==> src/rtl/id_ex_stage_reg_if.sv <==
// id_ex_stage_reg_if: decode-side inputs and EX-side outputs of the ID/EX register.
interface id_ex_stage_reg_if #(parameter int XLEN = 32, parameter int CNT_W = 16);
    logic             hold, flush_e;
    logic [4:0]       rs1_d, rs2_d, rd_d;
    logic             use_rs1_d, use_rs2_d;
    logic             regwrite_d, memread_d, memwrite_d;
    logic [XLEN-1:0]  rd1_d, rd2_d, imm_d, pc_d;
    logic [4:0]       rs1_e, rs2_e, rd_e;
    logic             regwrite_e, memread_e, memwrite_e, valid_e;
    logic [XLEN-1:0]  rd1_e, rd2_e, imm_e, pc_e;
    logic             stall_f, stall_d;
    logic [CNT_W-1:0] stall_cnt, flush_cnt;
    modport master (
        output hold, flush_e, rs1_d, rs2_d, rd_d, use_rs1_d, use_rs2_d,
               regwrite_d, memread_d, memwrite_d, rd1_d, rd2_d, imm_d, pc_d,
        input  rs1_e, rs2_e, rd_e, regwrite_e, memread_e, memwrite_e, valid_e,
               rd1_e, rd2_e, imm_e, pc_e, stall_f, stall_d, stall_cnt, flush_cnt
    );
    modport slave (
        input  hold, flush_e, rs1_d, rs2_d, rd_d, use_rs1_d, use_rs2_d,
               regwrite_d, memread_d, memwrite_d, rd1_d, rd2_d, imm_d, pc_d,
        output rs1_e, rs2_e, rd_e, regwrite_e, memread_e, memwrite_e, valid_e,
               rd1_e, rd2_e, imm_e, pc_e, stall_f, stall_d, stall_cnt, flush_cnt
    );
endinterface

==> src/rtl/id_ex_stage_reg.sv <==
// id_ex_stage_reg: ID/EX pipeline register with load-use bubble insertion,
// branch squash and saturating stall/flush event counters.
module id_ex_stage_reg #(
    parameter int XLEN  = 32,
    parameter int CNT_W = 16
) (
    input logic              clk,
    input logic              rst_n,
    id_ex_stage_reg_if.slave bus
);
    logic             w_load_use, w_bubble;
    logic [4:0]       r_rs1, r_rs2, r_rd;
    logic             r_regwrite, r_memread, r_memwrite, r_valid;
    logic [XLEN-1:0]  r_rd1, r_rd2, r_imm, r_pc;
    logic [CNT_W-1:0] r_stall_cnt, r_flush_cnt;

    assign w_load_use = r_memread && (r_rd != 5'd0) &&
                        ((bus.use_rs1_d && bus.rs1_d == r_rd) || (bus.use_rs2_d && bus.rs2_d == r_rd));
    assign w_bubble   = bus.flush_e || w_load_use;
    assign bus.stall_f = w_load_use && !bus.flush_e && !bus.hold;
    assign bus.stall_d = bus.stall_f;

    // Hold freezes everything; otherwise a flush or load-use bubble zeroes every field.
    always_ff @(posedge clk or negedge rst_n) begin
        if (!rst_n) begin
            r_rs1       <= '0;
            r_rs2       <= '0;
            r_rd        <= '0;
            r_regwrite  <= 1'b0;
            r_memread   <= 1'b0;
            r_memwrite  <= 1'b0;
            r_valid     <= 1'b0;
            r_rd1       <= '0;
            r_rd2       <= '0;
            r_imm       <= '0;
            r_pc        <= '0;
            r_stall_cnt <= '0;
            r_flush_cnt <= '0;
        end else if (!bus.hold) begin
            r_rs1      <= w_bubble ? 5'd0 : bus.rs1_d;
            r_rs2      <= w_bubble ? 5'd0 : bus.rs2_d;
            r_rd       <= w_bubble ? 5'd0 : bus.rd_d;
            r_regwrite <= !w_bubble && bus.regwrite_d;
            r_memread  <= !w_bubble && bus.memread_d;
            r_memwrite <= !w_bubble && bus.memwrite_d;
            r_valid    <= !w_bubble;
            r_rd1      <= w_bubble ? '0 : bus.rd1_d;
            r_rd2      <= w_bubble ? '0 : bus.rd2_d;
            r_imm      <= w_bubble ? '0 : bus.imm_d;
            r_pc       <= w_bubble ? '0 : bus.pc_d;
            if (bus.flush_e && !(&r_flush_cnt))
                r_flush_cnt <= r_flush_cnt + CNT_W'(1);
            if (!bus.flush_e && w_load_use && !(&r_stall_cnt))
                r_stall_cnt <= r_stall_cnt + CNT_W'(1);
        end
    end

    assign bus.rs1_e      = r_rs1;
    assign bus.rs2_e      = r_rs2;
    assign bus.rd_e       = r_rd;
    assign bus.regwrite_e = r_regwrite;
    assign bus.memread_e  = r_memread;
    assign bus.memwrite_e = r_memwrite;
    assign bus.valid_e    = r_valid;
    assign bus.rd1_e      = r_rd1;
    assign bus.rd2_e      = r_rd2;
    assign bus.imm_e      = r_imm;
    assign bus.pc_e       = r_pc;
    assign bus.stall_cnt  = r_stall_cnt;
    assign bus.flush_cnt  = r_flush_cnt;
endmodule

==> src/flat_wrapper.sv <==
// flat-port wrapper written by rule: the top's interface ports become plain ports
module id_ex_stage_reg_flat 
#(
    parameter int XLEN  = 32,
    parameter int CNT_W = 16
)
  (clk, rst_n, bus_hold, bus_flush_e, bus_rs1_d, bus_rs2_d, bus_rd_d, bus_use_rs1_d, bus_use_rs2_d, bus_regwrite_d, bus_memread_d, bus_memwrite_d, bus_rd1_d, bus_rd2_d, bus_imm_d, bus_pc_d, bus_rs1_e, bus_rs2_e, bus_rd_e, bus_regwrite_e, bus_memread_e, bus_memwrite_e, bus_valid_e, bus_rd1_e, bus_rd2_e, bus_imm_e, bus_pc_e, bus_stall_f, bus_stall_d, bus_stall_cnt, bus_flush_cnt);
  id_ex_stage_reg_if #(.XLEN(XLEN), .CNT_W(CNT_W)) bus_i ();
  input logic clk;
  input logic rst_n;
  input wire logic [$bits(bus_i.hold)-1:0] bus_hold;
  input wire logic [$bits(bus_i.flush_e)-1:0] bus_flush_e;
  input wire logic [$bits(bus_i.rs1_d)-1:0] bus_rs1_d;
  input wire logic [$bits(bus_i.rs2_d)-1:0] bus_rs2_d;
  input wire logic [$bits(bus_i.rd_d)-1:0] bus_rd_d;
  input wire logic [$bits(bus_i.use_rs1_d)-1:0] bus_use_rs1_d;
  input wire logic [$bits(bus_i.use_rs2_d)-1:0] bus_use_rs2_d;
  input wire logic [$bits(bus_i.regwrite_d)-1:0] bus_regwrite_d;
  input wire logic [$bits(bus_i.memread_d)-1:0] bus_memread_d;
  input wire logic [$bits(bus_i.memwrite_d)-1:0] bus_memwrite_d;
  input wire logic [$bits(bus_i.rd1_d)-1:0] bus_rd1_d;
  input wire logic [$bits(bus_i.rd2_d)-1:0] bus_rd2_d;
  input wire logic [$bits(bus_i.imm_d)-1:0] bus_imm_d;
  input wire logic [$bits(bus_i.pc_d)-1:0] bus_pc_d;
  output wire logic [$bits(bus_i.rs1_e)-1:0] bus_rs1_e;
  output wire logic [$bits(bus_i.rs2_e)-1:0] bus_rs2_e;
  output wire logic [$bits(bus_i.rd_e)-1:0] bus_rd_e;
  output wire logic [$bits(bus_i.regwrite_e)-1:0] bus_regwrite_e;
  output wire logic [$bits(bus_i.memread_e)-1:0] bus_memread_e;
  output wire logic [$bits(bus_i.memwrite_e)-1:0] bus_memwrite_e;
  output wire logic [$bits(bus_i.valid_e)-1:0] bus_valid_e;
  output wire logic [$bits(bus_i.rd1_e)-1:0] bus_rd1_e;
  output wire logic [$bits(bus_i.rd2_e)-1:0] bus_rd2_e;
  output wire logic [$bits(bus_i.imm_e)-1:0] bus_imm_e;
  output wire logic [$bits(bus_i.pc_e)-1:0] bus_pc_e;
  output wire logic [$bits(bus_i.stall_f)-1:0] bus_stall_f;
  output wire logic [$bits(bus_i.stall_d)-1:0] bus_stall_d;
  output wire logic [$bits(bus_i.stall_cnt)-1:0] bus_stall_cnt;
  output wire logic [$bits(bus_i.flush_cnt)-1:0] bus_flush_cnt;
  assign bus_i.hold = bus_hold;
  assign bus_i.flush_e = bus_flush_e;
  assign bus_i.rs1_d = bus_rs1_d;
  assign bus_i.rs2_d = bus_rs2_d;
  assign bus_i.rd_d = bus_rd_d;
  assign bus_i.use_rs1_d = bus_use_rs1_d;
  assign bus_i.use_rs2_d = bus_use_rs2_d;
  assign bus_i.regwrite_d = bus_regwrite_d;
  assign bus_i.memread_d = bus_memread_d;
  assign bus_i.memwrite_d = bus_memwrite_d;
  assign bus_i.rd1_d = bus_rd1_d;
  assign bus_i.rd2_d = bus_rd2_d;
  assign bus_i.imm_d = bus_imm_d;
  assign bus_i.pc_d = bus_pc_d;
  assign bus_rs1_e = bus_i.rs1_e;
  assign bus_rs2_e = bus_i.rs2_e;
  assign bus_rd_e = bus_i.rd_e;
  assign bus_regwrite_e = bus_i.regwrite_e;
  assign bus_memread_e = bus_i.memread_e;
  assign bus_memwrite_e = bus_i.memwrite_e;
  assign bus_valid_e = bus_i.valid_e;
  assign bus_rd1_e = bus_i.rd1_e;
  assign bus_rd2_e = bus_i.rd2_e;
  assign bus_imm_e = bus_i.imm_e;
  assign bus_pc_e = bus_i.pc_e;
  assign bus_stall_f = bus_i.stall_f;
  assign bus_stall_d = bus_i.stall_d;
  assign bus_stall_cnt = bus_i.stall_cnt;
  assign bus_flush_cnt = bus_i.flush_cnt;
  id_ex_stage_reg #(.XLEN(XLEN), .CNT_W(CNT_W)) u_core (.clk(clk), .rst_n(rst_n), .bus(bus_i));
endmodule
==> config.mk <==
export PLATFORM = asap7
export DESIGN_NAME = id_ex_stage_reg_flat
export DESIGN_NICKNAME = d
export VERILOG_FILES = /design/src/rtl/id_ex_stage_reg_if.sv /design/src/rtl/id_ex_stage_reg.sv /design/src/flat_wrapper.sv
export SDC_FILE = /design/constraint.sdc
export NUM_CORES = 1
export LEC_CHECK = 0
export ABC_AREA = 1
export BUFFER_PORTS_ARGS = -buffer_cell BUFx2_ASAP7_75t_R
export CAP_MARGIN = 15
export CORE_ASPECT_RATIO = 0.75
export CORE_UTILIZATION = 40
export CORNER = TC
export CTS_CLUSTER_DIAMETER = 20
export DETAILED_ROUTE_END_ITERATION = 7
export PLACE_DENSITY = 0.7
export SYNTH_ARGS = -nofsm -noshare
export SYNTH_HDL_FRONTEND = slang
export SYNTH_SLANG_ARGS = --single-unit
export TNS_END_PERCENT = 1
==> constraint.sdc <==
# times in ps, capacitances in fF
create_clock -name clk -period 410 [get_ports clk]
set_input_delay 20.5 -clock clk [delete_from_list [all_inputs] [get_ports clk]]
set_output_delay 20.5 -clock clk [all_outputs]
set_load 0.5 [all_outputs]
Yosys cells after proc, flatten, opt, wreduce, memory -nomap -nowiden
Index checks and enable logic that the tools add are counted.
{"block": "word_totals", "register_bits": 179, "inputBits": 152, "output_inout_bits": 181}
{"block": "classes", "n_addsub": 2, "eq_ne": 2, "muxes": 7, "n_bitwise": 1, "n_reduce_logical": 23}
{"operator": "32-bit 2-to-1 mux", "count": 4}
{"operator": "16-bit by 1-bit adder with 16-bit output, second input constant", "count": 2}
{"operator": "16-bit AND reduction", "count": 2}
{"operator": "5-bit 2-to-1 mux", "count": 3}
{"operator": "1-bit logical AND", "count": 11}
{"operator": "5-bit equality test", "count": 2}
{"operator": "1-bit zero test", "count": 5}
{"operator": "5-bit nonzero test", "count": 1}
{"operator": "2-bit AND reduction", "count": 2}
{"operator": "1-bit logical OR", "count": 2}
{"operator": "1-bit inverter", "count": 1}

Logic depth before layout (Yosys ltp)
Gate-level depths: netlist (run 1).
{"block": "logic_depth", "word_depth": 7, "mapped_depth": 9}

Worst setup path before layout (run 1)
Ideal clock, no wire load.
{"block": "synth_path", "path_kind": "flip-flop to flip-flop", "startpoint": "register u_core.r_stall_cnt[0], in the netlist u_core.bus.stall_cnt[0]", "endpoint": "register u_core.r_stall_cnt[10], in the netlist u_core.bus.stall_cnt[10]", "setup_time_ps": 23.2, "t_arrival_ps": 277.7, "path_slack_ps": 109.0, "stages_incl_launch_ff": 10, "n_path_buf": 1, "path_cell_list": "DFFASRHQNx1 NOR2x2 NAND2x2 NOR3x2 NAND3x2 INVx2 NAND3x1 NAND2x2 BUFx6f OAI21x1"}
{"block": "synth_via", "elab_chain_cells": 4, "elab_cells_between_ends": 5}
{"element": "from (decl)", "line_no": "id_ex_stage_reg.sv:15", "text": "logic [CNT_W-1:0] r_stall_cnt, r_flush_cnt;"}
{"element": "from (signal assigned)", "line_no": "id_ex_stage_reg.sv:54", "text": "r_stall_cnt <= r_stall_cnt + CNT_W'(1);"}
{"element": "branches (longest 4 deep; another with 16-bit by 1-bit adder with 16-bit output)"}
Several ways; the timed one is not identified.
A chain may end at the register's enable or synchronous reset.

Final worst setup path (run 1)
{"block": "layout_path", "startpoint": "register u_core.r_rd[1], in the netlist u_core.bus.rd_e[1]", "endpoint": "register u_core.r_pc[7], in the netlist u_core.bus.pc_e[7]"}
{"block": "layout_via", "elab_chain_cells": 6, "elab_cells_between_ends": 10}
{"element": "from (decl)", "line_no": "id_ex_stage_reg.sv:12", "text": "logic [4:0] r_rs1, r_rs2, r_rd;"}
{"element": "from (signal assigned)", "line_no": "id_ex_stage_reg.sv:42", "text": "r_rd <= w_bubble ? 5'd0 : bus.rd_d;"}
{"element": "5-bit equality test", "line_no": "id_ex_stage_reg.sv:18", "text": "((bus.use_rs1_d && bus.rs1_d == r_rd) || (bus.use_rs2_d && bus.rs2_d == r_rd));"}
{"element": "1-bit logical AND", "line_no": "id_ex_stage_reg.sv:18"}
{"element": "1-bit logical OR", "line_no": "id_ex_stage_reg.sv:18"}
{"element": "1-bit logical AND (*)", "line_no": "id_ex_stage_reg.sv:17", "text": "assign w_load_use = r_memread && (r_rd != 5'd0) &&"}
{"element": "1-bit logical OR (*)", "line_no": "id_ex_stage_reg.sv:19", "text": "assign w_bubble = bus.flush_e || w_load_use;"}
{"element": "32-bit 2-to-1 mux (*)", "line_no": "id_ex_stage_reg.sv:50", "text": "r_pc <= w_bubble ? '0 : bus.pc_d;"}
{"element": "to (signal assigned)", "line_no": "id_ex_stage_reg.sv:50"}
{"element": "to (decl)", "line_no": "id_ex_stage_reg.sv:14", "text": "logic [XLEN-1:0] r_rd1, r_rd2, r_imm, r_pc;"}
Mark *: on every way between the ends. The rest lies on a longest branch, timed or not.

==> results of run 1 <==
-- per-stage QoR --
stage | hold WS, ps | setup slack [ps] | util | cells | cell area, sq um
CTS | -49.7 | 52.6 | 0.611 | 1606 | 177
global placement | 43.6 | 80.0 | 0.526 | 1307 | 152
global route | -0.542 | 36.4 | 0.681 | 1883 | 197
floorplan | -0.663 | 109 | - | 897 | 126
finish | 4.94 | 28.8 | 0.681 | 1883 | 197
detailed placement | 43.6 | 78.8 | 0.526 | 1307 | 152
-- metal layers --
metal  vias up  part of all wire
M4         221              0.16
M7           -                 0
M2        6189              0.31
M5           0             0.040
M3        1168              0.49
M6           0                 0
M1        4218                 -
-- final cells by class --
cell class | instances | area, sq um | share of cell area
sequential | 179 | 67.9 | 0.345
timing repair buffer | 885 | 65.0 | 0.330
multi-input combinational | 310 | 39.5 | 0.201
inverter | 191 | 8.38 | 0.0426
tie | 179 | 7.83 | 0.0398
tap | 108 | 3.15 | 0.0160
clock buffer | 22 | 4.20 | 0.0213
clock inverter | 9 | 0.860 | 0.00437
-- where the power goes --
part	total [mW]	internal (mW)	switching, mW
clock network	0.424	0.221	0.202
logic	0.364	0.201	0.163
registers	0.464	0.433	0.0312
total	1.25	0.855	0.396
-- worst max-delay path: cells and delay by family (launching register included) --
kind | cells | cell delay [ps]
AOI/OAI and AO/OA | 2 | 83
and+or+nand+nor | 5 | 92
DFF | 1 | 83
buffers and inverters | 2 | 53
-- state kept, by name (all words and copies together), names as in the netlist --
name,count
u_core.bus.flush_cnt,16
u_core.bus.imm_e,32
u_core.bus.memread_e,1
u_core.bus.memwrite_e,1
u_core.bus.pc_e,32
u_core.bus.rd1_e,32
u_core.bus.rd2_e,32
u_core.bus.rd_e,5
u_core.bus.regwrite_e,1
u_core.bus.rs1_e,5
u_core.bus.rs2_e,5
u_core.bus.stall_cnt,16
u_core.bus.valid_e,1
-- Yosys cell counts, drive strengths merged, types with 7 or more instances --
cell and number:
INV 191, DFFASRHQN 179, AO22 146, OAI21 43, BUF 38, NOR2 24
NAND2 22, XOR2 20, AND2 8, NAND3 8, XNOR2 8, NOR3 7
-- worst paths after layout --
check | to | slack (ps) | depth (start not counted)
max | u_core.bus.pc_e[7] | 29 | 9
min in group asynchronous | u_core.bus.rs2_e[3] | 5 | 5
max in group asynchronous | u_core.bus.stall_cnt[8] | 343 | 5
max reg2reg | u_core.bus.pc_e[7] | 29 | 9
min | u_core.bus.rd1_e[7] | 5 | 5
min reg2reg | u_core.bus.flush_cnt[12] | 58 | 1
-- logic make-up after synthesis --
logic type,count (synthesis)
flip-flops,179
other,1
buffers and inverters,229
XOR/XNOR,28
AND/OR/NAND/NOR,78
AO/OA/AOI/OAI,204
==> impl_summary.txt, run 1 <==
----------------------------------------------------
[Drt]
  Vias per Instance ... 6.26
  Wire length after detailed routing ... 3900 um
  Number of DRC markers in iteration 0 ... 252
  Routed length on M4 ... 619 um
  Via count ... 11796
  Drt first pass iters ... 4
  DRT antenna net count ... 0
  Wire per inst ... 2.07 um
  WL M2 ... 1210 um
  Detail Route M3 WL ... 1910 um
  Remaining DRCs ... 0

[Synth]
  Count of state elements after synthesis ... 179
  Distinct cell type count after synthesis ... 30
  Top FF cell, synth ... DFFASRHQNx1
  Mapped Avg Cell Area ... 0.165 sq um
  Dominant combinational cell family by area after synthesis ... compound AO/OA/AOI/OAI gates
  Yosys top cell area share ... 0.572
  Share of synthesized cell area in and, or, nand and nor gates ... 0.0759
  Mapped Area ... 119 sq um
  Area contributors post-synth ... DFFASRHQNx1 (57%), AO22x1 (16%), INVx1 (7.0%), OAI21x1 (4.2%), XOR2x2 (2.7%)
  Yosys top cell by area ... DFFASRHQNx1
  Async S/R FF share, synth ... 1.00
  Post-synthesis compound-gate area fraction ... 0.219
  Arithmetic-cell share of the synthesized area counting full adders, half adders and majority gates ... 0
  Total of warnings raised by yosys ... 1
  Fraction of synthesized cell area in xor and xnor cells ... 0.0382
  Proportion of synthesized chip area in sequential cells ... 0.572
  Post-Syn Instances ... 719

[Cells and area]
  Proportion of layout cells with a drive suffix above 1 ... 0.543
  Final antenna diode count ... 0
  Filler cell count in the final layout ... 1197
  Area growth from synthesis to layout ... 65.9%
  Leading cell types in the layout, fill and taps excluded ... BUFx2 (875), INVx1 (189), DFFASRHQNx1 (179), TIEHIx1 (179), AO22x1 (146)
  Net count of the finished layout ... 1915
  Most common cell after layout, fill and taps aside ... BUFx2

[Worst setup path]
  Critical path peak fanout ... 94
  Start-to-end type of the worst setup path ... reg2reg
  Endpoint kind of the worst setup timing path ... register
  Launch instance of the worst register-to-register path ... u_core.bus.rd_e[1]
  List of cells traversed by the critical path ... NAND2x1 > NAND2x2 > NOR2x2 > NAND3x2 > AOI21x1 > NOR2x1 > BUFx10 > AO22x1 > BUFx2
  CP required ... 490 ps
  Element type at the critical path start ... register
  Standard cell with the maximum stage delay on the critical path ... DFFASRHQNx1
  Biggest cell delay along the critical path ... 83 ps
  Launching element of the worst setup path ... u_core.bus.rd_e[1]
  Arrival time reported for the critical path endpoint ... 461 ps

[Global routing]
  Global Route M4 Usage ... 0.0666
  All-Layer GR Usage ... 0.109
  Pin count of the biggest net entering global routing ... 95
  First-pass GRT wire length ... 5120 um
  M2 usage ... 0.239
  Number of global-route vias before repair ... 9614
  Grt M3 use ... 0.203
  Residual overflow from global routing ... 0
  GRT Max-Usage Layer ... M2

[Pwr]
  Sum of internal, switching and leakage power ... 1.25 mW
  Static leakage ... 139 nW
  Maximum resistive drop on vdd ... 2.99 mV
  Power per Cell Area ... 6360 nW/um^2

[Timing]
  Number of hold-slack violations in the final timing report ... 0
  Fmax ... 2620 MHz
  Fin crit period ... 381 ps
  Largest clock skew in the final design ... 6.71 ps
  Slew margin rel. ... 0.359
  Tightest Pin Transition ... 205 ps
  Final worst path period share ... 0.930
  Max Slew Vio Count ... 0
  Unrepaired setup endpoints after global routing ... false
  Final setup vio count ... 0
  Setup TNS Final ... 0 ps

[CTS]
  Total clock buffers created by CTS ... 17
  Clk buf depth ... 2
  Clock sinks ... 179
  Cell at the root of the clock tree ... BUFx4
  CTS Hold Buffers Added ... 268
  TritonCTS clock tree ... built
  Setup repair bufs after CTS ... 0
  Clock latency of the later-clocked register in the worst-skew pair ... 87 ps
  CTS H-Tree Depth ... 4
  Worst-path clk slew ... 18 ps

[Worst hold path]
  Worst hold path startpoint ... bus_rd1_d[7]
  Classification of the worst-slack hold path ... in2reg

[Job]
  Max cap viols ... 0

[Floorplan]
  Area inside the core boundary ... 289 sq um
  Number of top-level pins ... 333
  Initial Util ... 0.411
  Floorplan die area ... 370 sq um
  Die X ... 21.9 um
  Num rows ... 54
  Y dimension of the die ... 16.9 um

[Outcome]
  Status ... complete, no violations

[Placement]
  Half-perimeter wire length after placement ... 2200 um
  Final estimated routing congestion in global placement ... 0.568
  Quantity of I/O buffers inserted on ports ... 332

----------------------------------------------------
Note: power is estimated with default switching activity, not from simulation.
==> run 2: changes to the inputs <==
--- a/config.mk
+++ b/config.mk
@@ -5,7 +5,6 @@
 export SDC_FILE = /design/constraint.sdc
 export NUM_CORES = 1
 export LEC_CHECK = 0
-export ABC_AREA = 1
 export BUFFER_PORTS_ARGS = -buffer_cell BUFx2_ASAP7_75t_R
 export CAP_MARGIN = 15
 export CORE_ASPECT_RATIO = 0.75
@@ -13,7 +12,7 @@
 export CORNER = TC
 export CTS_CLUSTER_DIAMETER = 20
 export DETAILED_ROUTE_END_ITERATION = 7
-export PLACE_DENSITY = 0.7
+export PLACE_DENSITY = 0.71
 export SYNTH_ARGS = -nofsm -noshare
 export SYNTH_HDL_FRONTEND = slang
 export SYNTH_SLANG_ARGS = --single-unit
==> run 2 against run 1 <==
  * Final cell count shrank 8.4%
  * Non-clock buffer count shrank 94
  * Largest cell class unchanged
  * Via count shrank 5.2%
  * Highest routed layer unchanged
  * Total power shrank 4.7%
  * Clock skew shrank 0.35 ps
  * Setup slack gained 2.3 ps
  * Largest power group unchanged
==> impl_summary.txt, run 2 <==
----------------------------------------------------
[Pwr]
  Power per Cell Area ... 6620 nW/um^2
  Maximum resistive drop on vdd ... 2.73 mV
  Sum of internal, switching and leakage power ... 1.19 mW
  Static leakage ... 130 nW

[Global routing]
  First-pass GRT wire length ... 5090 um
  All-Layer GR Usage ... 0.116
  Number of global-route vias before repair ... 9690
  Residual overflow from global routing ... 0
  Pin count of the biggest net entering global routing ... 106

[CTS]
  CTS H-Tree Depth ... 4
  Setup repair bufs after CTS ... 0
  Clock latency of the later-clocked register in the worst-skew pair ... 86 ps
  Worst-path clk slew ... 20 ps
  Clock sinks ... 179
  Cell at the root of the clock tree ... BUFx4
  Clk buf depth ... 2
  TritonCTS clock tree ... built
  Total clock buffers created by CTS ... 17

[Timing]
  Fin crit period ... 379 ps
  Largest clock skew in the final design ... 6.36 ps
  Number of hold-slack violations in the final timing report ... 0
  Final setup vio count ... 0
  Max Slew Vio Count ... 0
  Setup TNS Final ... 0 ps
  Fmax ... 2640 MHz
  Tightest Pin Transition ... 292 ps
  Unrepaired setup endpoints after global routing ... false
  Slew margin rel. ... 0.0890
  Final worst path period share ... 0.924

[Cells and area]
  Final antenna diode count ... 0
  Utilization of the core after routing ... 0.673
  Proportion of layout cells with a drive suffix above 1 ... 0.537
  Final Non-Filler Cells ... 1724
  Area growth from synthesis to layout ... 64.3%
  Filler cell count in the final layout ... 1166
  Multi-input gate area in the final layout ... 30.2 sq um
  Net count of the finished layout ... 1759
  Flip-flop and latch area ... 67.9 sq um
  Most common cell after layout, fill and taps aside ... BUFx2
  Final Instance Area ... 180 sq um
  Leading cell types in the layout, fill and taps excluded ... BUFx2 (782), INVx1 (181), DFFASRHQNx1 (179), TIEHIx1 (179), AO32x1 (147)

[Worst setup path]
  Cell seen most often among critical-path stages ... AO32x1
  Standard cell with the maximum stage delay on the critical path ... DFFASRHQNx1
  Biggest cell delay along the critical path ... 77 ps
  Number of buffer and inverter stages on the critical path ... 2
  CP required ... 487 ps
  Element type at the critical path start ... register
  Arrival time reported for the critical path endpoint ... 456 ps
  List of cells traversed by the critical path ... XOR2x2 > AND4x1 > AO32x1 > NAND2x1 > BUFx6f > AO32x1 > BUFx2
  Critical path peak fanout ... 104
  Top delay family on crit path ... compound AO/OA/AOI/OAI gates
  Launch instance of the worst register-to-register path ... u_core.bus.rd_e[3]
  Start-to-end type of the worst setup path ... reg2reg
  Launching element of the worst setup path ... u_core.bus.rd_e[3]
  Endpoint kind of the worst setup timing path ... register

[Job]
  Max cap viols ... 0

[Synth]
  Post-synthesis compound-gate area fraction ... 0.169
  Top FF cell, synth ... DFFASRHQNx1
  Total of warnings raised by yosys ... 1
  Yosys top cell area share ... 0.619
  Area contributors post-synth ... DFFASRHQNx1 (62%), AO32x1 (16%), INVx1 (7.2%), BUFx2 (3.3%), XNOR2x2 (2.5%)
  Mapped Avg Cell Area ... 0.164 sq um
  Async S/R FF share, synth ... 1.00
  Distinct cell type count after synthesis ... 28
  Yosys top cell by area ... DFFASRHQNx1
  Most repeated cell in the gate-level netlist after synthesis ... INVx1
  Fraction of synthesized cell area in xor and xnor cells ... 0.0459
  Count of state elements after synthesis ... 179
  Share of synthesized cell area in and, or, nand and nor gates ... 0.0602
  Arithmetic-cell share of the synthesized area counting full adders, half adders and majority gates ... 0
  Proportion of synthesized chip area in sequential cells ... 0.619
  Mapped Area ... 110 sq um
  Dominant combinational cell family by area after synthesis ... compound AO/OA/AOI/OAI gates
  Post-Syn Instances ... 669
  Commonest cells in the netlist ... INVx1 (181), DFFASRHQNx1 (179), AO32x1 (147), BUFx2 (49), XNOR2x2 (17)

[Worst hold path]
  Classification of the worst-slack hold path ... in2reg
  Worst hold path startpoint ... bus_rd1_d[19]

[Drt]
  Wire length after detailed routing ... 3700 um
  Drt first pass iters ... 4
  WL M2 ... 1090 um
  Vias per Instance ... 6.48
  DRT antenna net count ... 0
  Via count ... 11180
  Wire per inst ... 2.15 um
  Routed length on M4 ... 578 um
  Detail Route M3 WL ... 1880 um
  Number of DRC markers in iteration 0 ... 256
  Remaining DRCs ... 0

[Floorplan]
  Die X ... 21.1 um
  Number of top-level pins ... 333
  Area inside the core boundary ... 268 sq um
  Initial Util ... 0.410
  Num rows ... 52
  Y dimension of the die ... 16.3 um
  Floorplan die area ... 345 sq um

[Placement]
  Placement-stage cell area ... 142 sq um
  Inst Count DP ... 1243
  Quantity of I/O buffers inserted on ports ... 332
  Half-perimeter wire length after placement ... 2120 um
  Final estimated routing congestion in global placement ... 0.578

[Outcome]
  Status ... complete, no violations

----------------------------------------------------
==> run 2: repair_timing <==
item	in CTS	in global routing
hold buffers	258	191
resized for setup	0	0
endpoints found under the hold margin	237	151
==> run 2: where the power goes <==
| group | switching [mW] | leakage [nW] | internal (mW) | total [mW] |
|---|---|---|---|---|
| clock | 0.192 | 7.56 | 0.244 | 0.436 |
| combinational | 0.133 | 93.4 | 0.171 | 0.305 |
| sequential | 0.0277 | 28.8 | 0.424 | 0.451 |
==> run 2: worst register-to-register path: cells and delay by family, from the launching register on <==
family	cells	stage delay (ps)
AO/OA/AOI/OAI	2	135
flip-flops	1	77
buffers and inverters	2	65
AND/OR/NAND/NOR	2	53
XOR/XNOR	1	43
==> run 2: metal layers <==
metal | up-vias | GRT usage | share of wire
M2 | 5840 | 0.240 | 0.29
M7 | - | 0 | 0
M5 | 0 | 0.0379 | 0.043
M4 | 187 | 0.0643 | 0.16
M3 | 1146 | 0.229 | 0.51
M6 | 0 | 0 | 0
M1 | 4007 | - | -
==> run 2: per-stage QoR <==
step	setup WS [ps]	hold slack, ps
after global placement	64.8	47.1
after detailed placement	61.7	47.4
after global routing	20.2	1.31
final	31.1	6.64
after floorplan	81.0	-0.663
after CTS	38.4	-45.0
==> run 2: area by class of cell <==
class                   count  share of cell area
clock inverters             5             0.00235
well taps                 104              0.0168
clock buffers              27              0.0269
tie cells                 179              0.0434
flip-flops and latches    179               0.377
repair buffers            791               0.322
inverters                 181              0.0439
multi-input cells         258               0.168
==> run 2: final timing paths <==
check | endpoint | slack, ps | cells after the start
setup / recovery | u_core.bus.rd1_e[6] | 31 | 7
hold / removal | u_core.bus.rd1_e[19] | 7 | 5
setup reg to reg | u_core.bus.rd1_e[6] | 31 | 7
hold reg to reg | u_core.bus.flush_cnt[15] | 59 | 1
max in group asynchronous | u_core.bus.rd_e[0] | 292 | 7
min in group asynchronous | u_core.bus.flush_cnt[10] | 19 | 6
==> run 2: cell families after synthesis <==
group | Yosys count
buffers and inverters | 231
flip-flops | 179
AO/OA/AOI/OAI | 160
AND/OR/NAND/NOR | 67
XOR/XNOR | 31
other | 1
==> run 3: changes to the inputs <==
--- a/config.mk
+++ b/config.mk
@@ -7,7 +7,6 @@
 export LEC_CHECK = 0
 export BUFFER_PORTS_ARGS = -buffer_cell BUFx2_ASAP7_75t_R
 export CAP_MARGIN = 15
-export CORE_ASPECT_RATIO = 0.75
 export CORE_UTILIZATION = 40
 export CORNER = TC
 export CTS_CLUSTER_DIAMETER = 20
==> run 3 against run 2 <==
  * Critical path depth did not move
  * First-iteration DRC count grew 36%
  * Wire length down 5.1%
==> impl_summary.txt, run 3 (synthesized netlist as in run 2, its figures left out) <==
----------------------------------------------------
[Worst setup path]
  Start-to-end type of the worst setup path ... reg2reg
  Element type at the critical path start ... register
  Endpoint kind of the worst setup timing path ... register
  CP required ... 488 ps
  Launching element of the worst setup path ... u_core.bus.rd_e[4]
  Launch instance of the worst register-to-register path ... u_core.bus.rd_e[4]
  List of cells traversed by the critical path ... XOR2x2 > AND4x1 > AO32x1 > NAND2x1 > BUFx3 > AO32x1 > BUFx2
  Number of cells on the worst reg-to-reg path ... 7
  Capture point of the worst reg-to-reg path ... u_core.bus.rd2_e[20]
  Biggest cell delay along the critical path ... 73 ps
  Arrival time reported for the critical path endpoint ... 444 ps
  Standard cell with the maximum stage delay on the critical path ... DFFASRHQNx1
  Register-to-register setup slack ... 44 ps
  Worst setup path end ... u_core.bus.rd2_e[20]
  Critical path peak fanout ... 48
  Cell seen most often among critical-path stages ... AO32x1

[Floorplan]
  Initial Util ... 0.403
  Num rows ... 61
  Area inside the core boundary ... 272 sq um
  Y dimension of the die ... 18.6 um
  Floorplan die area ... 344 sq um
  Number of top-level pins ... 333
  Die X ... 18.6 um

[Timing]
  Number of hold-slack violations in the final timing report ... 0
  Final hold slack ... 3.48 ps
  Max Slew Vio Count ... 0
  Tightest Pin Transition ... 246 ps
  Fmax ... 2730 MHz
  Largest clock skew in the final design ... 7.39 ps
  Final worst path period share ... 0.893
  Unrepaired setup endpoints after global routing ... false
  Final setup vio count ... 0
  Worst-case setup margin in the final layout ... 43.7 ps
  Fin crit period ... 366 ps
  Slew margin rel. ... 0.231
  Setup TNS Final ... 0 ps

[Global routing]
  Number of global-route vias before repair ... 9353
  Pin count of the biggest net entering global routing ... 110
  Residual overflow from global routing ... 0
  All-Layer GR Usage ... 0.112
  First-pass GRT wire length ... 4910 um

[Placement]
  Quantity of I/O buffers inserted on ports ... 332
  Inst Count DP ... 1260
  DP Worst Slack ... 62.2 ps
  Final estimated routing congestion in global placement ... 0.566
  Half-perimeter wire length after placement ... 2060 um

[Worst hold path]
  Worst hold path startpoint ... bus_flush_e
  Classification of the worst-slack hold path ... in2reg

[Cells and area]
  Net count of the finished layout ... 1752
  Area growth from synthesis to layout ... 64.6%
  Flip-flop and latch area ... 67.9 sq um
  Final Non-Filler Cells ... 1733
  Filler cell count in the final layout ... 1182
  Final antenna diode count ... 0
  Most common cell after layout, fill and taps aside ... BUFx2
  Proportion of layout cells with a drive suffix above 1 ... 0.534
  Multi-input gate area in the final layout ... 30.2 sq um
  Leading cell types in the layout, fill and taps excluded ... BUFx2 (772), INVx1 (181), DFFASRHQNx1 (179), TIEHIx1 (179), AO32x1 (147)

[Outcome]
  Status ... complete, no violations

[Pwr]
  Maximum resistive drop on vdd ... 3.41 mV
  Power per Cell Area ... 6440 nW/um^2
  Static leakage ... 129 nW
  Sum of internal, switching and leakage power ... 1.16 mW

[Drt]
  DRT antenna net count ... 0
  Vias per Instance ... 6.38
  Via count ... 11065
  Wire length after detailed routing ... 3510 um
  Drt first pass iters ... 4
  Wire per inst ... 2.03 um
  Remaining DRCs ... 0
  Number of DRC markers in iteration 0 ... 348

[CTS]
  CTS H-Tree Depth ... 4
  Clk buf depth ... 2
  Total clock buffers created by CTS ... 17
  Cell at the root of the clock tree ... BUFx4
  Worst-path clk slew ... 20 ps
  Clock sinks ... 179
  Clock latency of the later-clocked register in the worst-skew pair ... 87 ps
  TritonCTS clock tree ... built

[Job]
  Max cap viols ... 0

----------------------------------------------------
## run 3: cell types whose count changed in the layout (fill, tap and decap cells not counted), sizes merged
cell / delta
CKINVDC: +3
INV: +3
BUF: -15
## run 3: stage by stage
stage,utilization,instance area [sq um]
2_1_floorplan,-,117
4_1_cts,0.614,167
6_report,0.664,181
3_5_place_dp,0.524,143
3_3_place_gp,0.524,143
5_1_grt,0.664,181
## run 3: worst min path at each step
| stage | endpoint | cells after the start |
|---|---|---|
| final | u_core.bus.flush_cnt[15] | 5 |
| after global routing | u_core.bus.rd1_e[1] | 5 |
| after CTS | u_core.bus.rd1_e[18] | 2 |
| after detailed placement | u_core.bus.imm_e[5] | 1 |
| after global placement | u_core.bus.imm_e[5] | 1 |
| after floorplan | u_core.bus.flush_cnt[0] | 0 |
## run 3: timing repair
| action | CTS | global route |
|---|---|---|
| hold buffers | 259 | 184 |
| setup buffers | 0 | 0 |
| endpoints found under the setup margin | 0 | 0 |
| endpoints found under the hold margin | 227 | 63 |
## run 3: worst max-delay path, delay by kind of cell (launching register included)
family / cells / cell delay, ps
buffers and inverters: 2 / 72
DFF: 1 / 73
xor gates and xnor gates: 1 / 41
AOI/OAI and AO/OA: 2 / 100
and+or+nand+nor: 2 / 56
## run 3: layout make-up
class,instances,area share
Multi-Input combinational cell,258,0.167
Tie cell,179,0.0434
Clock buffer,19,0.0206
Sequential cell,179,0.376
Tap cell,122,0.0197
Timing Repair Buffer,784,0.319
Clock inverter,11,0.0100
Inverter,181,0.0438
## run 3: where the power goes
part	internal [mW]	total [mW]	switching, mW
clock	0.204	0.414	0.210
combinational	0.170	0.300	0.129
sequential	0.423	0.449	0.0262
## run 3: layer usage
layer / routed length (um) / vias to the layer above / track usage
M6: 0 / 0 / 0
M2: 1040 / 5822 / 0.231
M7: 0 / - / 0
M3: 1810 / 1059 / 0.227
M4: 511 / 195 / 0.0529
M5: 156 / 0 / 0.0395
M1: - / 3989 / -
